## src/rtl/main.sv

```systemverilog
// Registered modular adder/subtractor on 4-bit residues: Z <= (X +/- Y) mod m,
// with one shared raw adder, one correction adder and a 2:1 select.
module main #(
  parameter logic [3:0] m = 4'b1111
) (
  input  logic clk,
  input  logic rst_n,
  input  logic s,
  input  logic x3,
  input  logic x2,
  input  logic x1,
  input  logic x0,
  input  logic y3,
  input  logic y2,
  input  logic y1,
  input  logic y0,
  output logic z3,
  output logic z2,
  output logic z1,
  output logic z0
);

  localparam logic [4:0] M5 = {1'b0, m};

  logic [3:0] x_v;
  logic [3:0] y_v;
  logic [3:0] y_op;
  logic [4:0] raw;
  logic [4:0] val;
  logic [4:0] corr;
  logic       use_corr;
  logic [3:0] z_d;
  logic [3:0] z_q;

  assign x_v = {x3, x2, x1, x0};
  assign y_v = {y3, y2, y1, y0};

  always_comb begin
    y_op     = '0;
    raw      = '0;
    val      = '0;
    corr     = '0;
    use_corr = 1'b0;
    z_d      = '0;

    // Subtract reuses the adder as X + ~Y + 1; carry-out set means no borrow.
    y_op = s ? ~y_v : y_v;
    raw  = {1'b0, x_v} + {1'b0, y_op} + {4'b0000, s};

    if (s) begin
      val      = {~raw[4], raw[3:0]};
      corr     = val + M5;
      use_corr = val[4];
    end else begin
      val      = raw;
      corr     = val - M5;
      use_corr = (val >= M5);
    end

    z_d = use_corr ? corr[3:0] : val[3:0];
  end

  always_ff @(posedge clk or negedge rst_n) begin
    if (!rst_n) begin
      z_q <= '0;
    end else begin
      z_q <= z_d;
    end
  end

  assign {z3, z2, z1, z0} = z_q;

endmodule

```

## config.mk

```make
export PLATFORM = ihp-sg13g2
export DESIGN_NAME = main
export DESIGN_NICKNAME = d
export VERILOG_FILES = /design/src/rtl/main.sv
export SDC_FILE = /design/constraint.sdc
export NUM_CORES = 1
export LEC_CHECK = 0
export ABC_AREA = 1
export BUFFER_PORTS_ARGS = -buffer_cell sg13g2_buf_4
export CAP_MARGIN = 30
export CORE_AREA = 20 20 83 86
export CTS_CLUSTER_SIZE = 8
export DETAILED_ROUTE_END_ITERATION = 12
export DIE_AREA = 0 0 103 106
export MAX_ROUTING_LAYER = Metal4
export PLACE_DENSITY_LB_ADDON = 0.05
export SLEW_MARGIN = 15
export SYNTH_ARGS = -nofsm -noshare
export SYNTH_HDL_FRONTEND = slang
export SYNTH_SLANG_ARGS = --single-unit
```

## constraint.sdc

```tcl
create_clock -name clk -period 1.8 [get_ports clk]
set_input_delay 0.27 -clock clk [delete_from_list [all_inputs] [get_ports clk]]
set_output_delay 0.27 -clock clk [all_outputs]
set_load 0.05 [all_outputs]
```

---- Word level (Yosys, flattened, before mapping) ----
Cells that the tools add are included.
storage, ports and cells
  flip-flop bits (word level) ............. 4
  bits in read-only memories .............. 0
  bits in latches ......................... 0
  bits in writable memories ............... 0
  memories ................................ 0
  bits of input ports ..................... 11
operators by class
  shift-type cells ........................ 0
  $add $sub $neg .......................... 4
  multiplexer cells ....................... 4
  bitwise operators ....................... 2
  reduce and logical (&&, ||, !) cells .... 0
  eq/ne operators ......................... 0
  magnitude comparators ................... 1
  multiply operators ...................... 0
  divide/modulo/power cells ............... 0
operator list
  operator                                                                              count
  4-bit two-way mux                                                                     3
  4-bit by 4-bit adder with 5-bit output                                                1
  5-bit by 1-bit adder with 5-bit output                                                1
  5-bit by 4-bit greater-or-equal comparator with 1-bit output (second input constant)  1
  4-bit adder (second input constant)                                                   1
  4-bit inverter                                                                        1
  4-bit subtractor (second input constant)                                              1
  1-bit two-way mux                                                                     1
  1-bit inverter                                                                        1

---- Longest topological paths before layout ----
Gate-level depths: netlist of run 1.
  word-level depth ........................ 7
  mapped depth ............................ 13
  mapped depth without buffers ............ 12

---- Least setup slack after synthesis of run 1 ----
OpenSTA, ideal clock, no wires.
  kind .................................... input-to-reg
  start ................................... input s
  end ..................................... register z_q[1]
  data required time ...................... 1676 ps
  library setup time ...................... 124 ps
  path buffers ............................ 1
  data arrival time ....................... 1187 ps
  path slack .............................. 490 ps
  stages on the path ...................... 12
  cell sequence ........................... buf_8 > inv_2 > o21ai_1 > a21oi_2 > nor2b_1 > nor2b_1 > nor2b_1 > nor2_1 > nand2_1 > nand3_1 > nand2_1 > xor2_1
on the way
  longest elaborated chain between the ends .. 6
RTL lines
  element                                                        line  source
  start: declaration                                             8     input logic s,
  4-bit two-way mux                                              47    y_op = s ? ~y_v : y_v;
  4-bit by 4-bit adder with 5-bit output                         48    raw = {1'b0, x_v} + {1'b0, y_op} + {4'b0000, s};
  5-bit by 1-bit adder with 5-bit output                         48
  4-bit subtractor (tied with other cells)                       56    corr = val - M5;
  4-bit two-way mux / 1-bit two-way mux (equally long branches)  50    if (s) begin
  4-bit two-way mux *                                            60    z_d = use_corr ? corr[3:0] : val[3:0];
  net z_d[1]                                                     32    logic [3:0] z_d;
  end signal: assignment                                         67    z_q <= z_d;
  end: declaration                                               33    logic [3:0] z_q;
Mark *: on every way through the listed nets, which the timed path passes. The rest lies on a longest branch.

---- Worst setup path after layout of run 1 ----
Ends and elaborated chain as after synthesis.

==> out/qor.csv, run 1 <==
stage,metric,value,unit
clock_network,Root Buffer,buf_2,
global_routing,first-pass GRT wire length,2610,um
global_routing,pin count of the biggest net entering global routing,6,
clock_network,post-CTS sizing,0,
clock_network,Clock transition at path regs,30,ps
global_routing,initial antenna violation count,0,
outcome,status,finished clean,
yosys,Netlist cell types,17,
routing,WL per Instance,18.4,um
timing,Tcrit/Tclk final,74.9,%
floorplan,std cell rows,16,
yosys,syn avg cell area,12.2,sq um
global_routing,total track usage,3.17,%
yosys,Syn Inst Count,63,
flow_run,max cap viols,0,
power,P_leak,176,nW
layout,P&R area growth vs syn,27.8,%
floorplan,Tapcells,0,
setup_path,Setup CP Type,primary input to register,
timing,minimum clock period,1350,ps
place,placed inst area,958,sq um
place,Placer Congestion,0.605,
floorplan,core outline area,0.00377,sq mm
routing,DR WL Metal3,711,um
clock_network,number of buffers created by CTS,3,
clock_network,Post-CTS Setup Bufs,0,
layout,max reg flops,4,
clock_network,TritonCTS clock tree,built,
global_routing,vias in the first global route,458,
timing,RSZ-0062 raised after global routing,false,
clock_network,CTS Buffer Depth,2,
yosys,Synth Register Bits,4,
routing,DRT antenna net count,0,
timing,"Slew Viols, Final",0,
power,Peak VDD IR,0.473,mV
floorplan,die width,103,um
layout,layout cell share with drive strength beyond 1,25.0,%
clock_network,H-tree Lvls,1,
layout,Final nets,93,
place,Place WS,292,ps
routing,total via count after detailed routing,400,
layout,top flop regs,z_q x4,
layout,Top reg by flops,z_q,
setup_path,Worst Path Required,1820,ps
floorplan,I/O Pins,15,
timing,Worst Tran Pin Value,195,ps
timing,Peak Freq,742,MHz
timing,slew margin rel.,92.2,%
setup_path,Setup crit start kind,primary input,
setup_path,Worst setup EP type,register,
place,port buffer count,14,
layout,Reg area,196,sq um
global_routing,remaining global-route overflow,0,
floorplan,Starting Density,20.4,%
timing,endpoints failing hold,0,
floorplan,die height,106,um
min_path,Hold WC Path Type,primary input to async pin,
routing,Vias per Instance,5.00,
setup_path,crit-path max FO,5,
setup_path,crit path DAT,1360,ps
place,hpwl dp,1310,um
routing,WL final,1470,um
power,Pwr per Cell Area,395,mW/mm^2
routing,initial DRC count,12,
clock_network,Post-CTS Hold Fix Bufs,0,
floorplan,die area,0.0109,sq mm
yosys,Syn. warnings,1,
clock_network,CTS Sinks,4,
timing,setup TNS,0,ps
layout,fillcell total,280,
yosys,Mapped Nets,74,
timing,Final setup viols,0,
layout,Final Cell Area,985,sq um
timing,setup ws final,451,ps
routing,drt pass-1 iters,2,
layout,n_diodes,0,
layout,Final Util,26.1,%
layout,Multi-input gate area,506,sq um
routing,WL Metal4,0,um
routing,# DRC,0,
timing,max-fanout violation count,0,
routing,routed length on Metal2,758,um
yosys,sequential fraction of the synthesis area,25.4,%
yosys,post-synth design cell area,771,sq um
## routing by layer
layer	up-vias	share of wire [%]	GRT usage, %
Metal5	-	0	-
Metal2	167	52	5.47
Metal1	233	-	-
Metal4	0	0	0
Metal3	0	48	3.79
## logic make-up (layout without fill, tap and decap cells)
group	after synthesis	after routing	synth area share [%]
flip-flops	4	4	25.4
buffers and inverters	9	26	8.94
AND/OR/NAND/NOR	34	34	36.9
XOR/XNOR	13	13	24.5
AO/OA/AOI/OAI	3	3	4.24
## per-stage QoR
stage	std cells	hold WS [ps]	total power, mW
final	80	317	0.390
after global routing	80	311	0.417
after CTS	80	319	0.393
after detailed placement	77	462	0.338
after global placement	77	464	0.339
after floorplan	63	367	0.278
## placed cells by master, fill, tap and decap left out
cell      instances
nand2_1          15
buf_4            14
xnor2_1          11
inv_1             7
nand3_1           4
nor2_1            4
dfrbpq_1          4
nand4_1           3
nor2b_1           3
buf_2             3
xor2_1            2
nand2b_1          2
o21ai_1           2
nand3b_1          1
nand2_2           1
inv_2             1
a21oi_2           1
nor3_1            1
buf_1             1
## where the power goes
part           internal, mW  total [mW]  switching [mW]
Sequential            0.155       0.159         0.00446
Clock                0.0325      0.0554          0.0227
Combinational        0.0719       0.175           0.103
## layout make-up
class / instances / area share, %
multi-input cells: 50 / 51.4
repair buffers: 15 / 21.4
flip-flops and latches: 4 / 19.9
inverters: 8 / 4.60
clock buffers: 3 / 2.76
## synthesized netlist by cell type
master	instances	area, sq um
nand4_1	3	32.7
o21ai_1	2	18.1
nand3b_1	1	12.7
inv_2	1	7.26
nand3_1	4	36.3
dfrbpq_1	4	196
nor2_1	4	29.0
nor3_1	1	9.07
nand2_2	1	10.9
buf_8	1	23.6
nor2b_1	3	27.2
nand2b_1	2	18.1
xnor2_1	11	160
nand2_1	15	109
a21oi_2	1	14.5
xor2_1	2	29.0
inv_1	7	38.1
## critical path: stages
cell and delay (ps):
buf_4 80, inv_2 40, o21ai_1 160, a21oi_2 130, nor2b_1 100, nor2b_1 50
nor2b_1 50, nor2_1 60, nand2_1 40, nand3_1 180, nand2_1 80, xor2_1 100
## final timing paths
check                       from               end  cells past startpoint
max in group asynchronous  rst_n  z_q[2]$_DFF_PN0_                      1
max                            s  z_q[1]$_DFF_PN0_                     12
min                        rst_n  z_q[3]$_DFF_PN0_                      1
min in group clk              x0  z_q[0]$_DFF_PN0_                      4
No activity file was read; power rests on OpenSTA's default activity.
==> inputs of run 2 (changes only) <==
Settings changed: ABC_AREA 1 to 0.
Clock period 1.8 ns to 1.3 ns, I/O delays scaled along.
==> run 2 against run 1 <==
Sequential share of layout area shrank 8.8 points. Worst setup slack lost 440 ps. Highest routed layer is now Metal4. Utilization grew 21 points. Largest power group unchanged.
==> out/qor.csv, run 2 <==
stage,metric,value,unit
outcome,status,finished clean,
power,Peak VDD IR,0.982,mV
layout,"commonest non-fill, non-tap cell in the layout",buf_1,
power,Pwr per Cell Area,325,mW/mm^2
routing,WL final,2780,um
clock_network,Clock transition at path regs,30,ps
routing,# DRC,0,
timing,Worst Tran Pin Value,225,ps
layout,n_diodes,0,
layout,P&R area growth vs syn,44.6,%
timing,"Slew Viols, Final",0,
layout,max reg flops,4,
setup_path,Worst setup EP type,register,
layout,top flop regs,z_q x4,
floorplan,std cell rows,16,
layout,Final Cell Area,0.00177,sq mm
yosys,Netlist cell types,32,
timing,max-fanout violation count,0,
setup_path,Critical Path Slowest Stage Cell,a22oi_1,
yosys,Synth area leaders,"dfrbpq_1 16%, a21oi_1 8.2%, nor2b_1 5.2%",
setup_path,Worst Path Required,1300,ps
global_routing,remaining global-route overflow,0,
floorplan,I/O Pins,15,
yosys,Mapped Nets,110,
power,total power,0.573,mW
yosys,top-area cell type share of the netlist area,16.0,%
global_routing,pin count of the biggest net entering global routing,9,
global_routing,first-pass GRT wire length,4740,um
floorplan,die area,0.0109,sq mm
layout,Final nets,161,
yosys,Syn. warnings,1,
floorplan,die height,106,um
floorplan,Tapcells,0,
clock_network,TritonCTS clock tree,built,
timing,Peak Freq,773,MHz
yosys,"top cells by count, synth","11 x a21oi_1, 8 x nor2_1, 7 x nor2b_1",
yosys,post-synth top area cell,dfrbpq_1,
setup_path,"delay-heaviest family, CP",simple AND/OR/NAND/NOR gates,
floorplan,Starting Density,32.4,%
clock_network,Post-CTS Hold Fix Bufs,0,
routing,Vias per Instance,5.58,
layout,Final Util,46.8,%
place,hpwl dp,2310,um
setup_path,crit-path max FO,5,
clock_network,CTS Buffer Depth,2,
yosys,post-synth design cell area,0.00122,sq mm
timing,RSZ-0062 raised after global routing,true,
setup_path,Setup crit start kind,primary input,
setup_path,Buf/Inv on CP,1,
place,Place WS,-173,ps
global_routing,initial antenna violation count,0,
yosys,top-count cell post-synth,a21oi_1,
yosys,syn avg cell area,12.3,sq um
routing,initial DRC count,29,
setup_path,worst-path cell chain,buf_16 -> or2_1 -> a22oi_1 -> nand2_2 -> and4_1 -> nor4_2 -> a221oi_1 -> or2_1 -> nor4_2,
timing,endpoints failing hold,0,
layout,Top reg by flops,z_q,
routing,total via count after detailed routing,826,
setup_path,Setup CP Type,primary input to register,
clock_network,number of buffers created by CTS,3,
yosys,Synth Flop Type,dfrbpq_1,
place,placed inst area,0.00161,sq mm
timing,slew margin rel.,91.0,%
floorplan,die width,103,um
timing,minimum clock period,1290,ps
yosys,sequential fraction of the synthesis area,16.0,%
layout,most frequent cells in the layout,"31 x buf_1, 12 x buf_4, 9 x a21oi_1",
global_routing,total track usage,5.22,%
setup_path,CP max stage delay,200,ps
place,Placer Congestion,0.638,
yosys,Synth Register Bits,4,
timing,Final setup viols,0,
setup_path,crit path DAT,1290,ps
floorplan,core outline area,0.00377,sq mm
place,port buffer count,14,
timing,Fin Hold WS,250,ps
routing,DRT antenna net count,0,
routing,WL per Instance,18.8,um
global_routing,vias in the first global route,834,
flow_run,max cap viols,0,
min_path,Hold WC Path Type,primary input to async pin,
timing,Tcrit/Tclk final,99.5,%
power,P_leak,135,nW
routing,drt pass-1 iters,4,
timing,setup ws final,7.05,ps
clock_network,Root Buffer,buf_2,
yosys,Syn Inst Count,99,
clock_network,H-tree Lvls,1,
layout,layout cell share with drive strength beyond 1,24.3,%
clock_network,CTS Sinks,4,
[run 2: repair_timing]
item                                    in CTS  in global routing
setup buffers                                3                  3
endpoints found under the setup margin       3                  4
pin swaps                                    6                 13
resized for setup                            3                  9
[run 2: report_power, final]
part / switching, mW / internal [mW]
Clock: 0.0267 / 0.0449
Sequential: 0.00434 / 0.200
Combinational: 0.157 / 0.141
Total: 0.188 / 0.386
[run 2: stage by stage]
stage / TNS, ps / std cells
6_report: 0 / 148
5_1_grt: -303 / 148
4_1_cts: 0 / 145
3_5_place_dp: -565 / 139
3_3_place_gp: -479 / 139
2_1_floorplan: -29.1 / 99
[run 2: final timing paths]
path,startpoint,cells past startpoint,end
max,x0,9,z_q[3]$_DFF_PN0_
min,rst_n,1,z_q[0]$_DFF_PN0_
max in group asynchronous,rst_n,1,z_q[3]$_DFF_PN0_
min in group clk,y0,5,z_q[1]$_DFF_PN0_
[run 2: logic make-up after synthesis]
kind of cell,synth area share (%)
and+or+nand+nor,44.4
xor gates and xnor gates,8.32
AOI/OAI and AO/OA,22.3
buffers and inverters,5.80
DFF,16.0
muxes,3.12
[run 2: layer usage]
metal / up-vias / routed length, um / GRT usage, %
Metal1: 460 / - / -
Metal3: 6 / 1250 / 5.46
Metal2: 360 / 1520 / 10.1
Metal4: 0 / 15 / 0
Metal5: - / 0 / -
[run 2: final cells by class]
cell class,count,area [sq um]
clock buffer,3,27.2
sequential,4,196
inverter,2,10.9
fill,240,2010
multi-input combinational,88,994
timing repair buffer,51,537
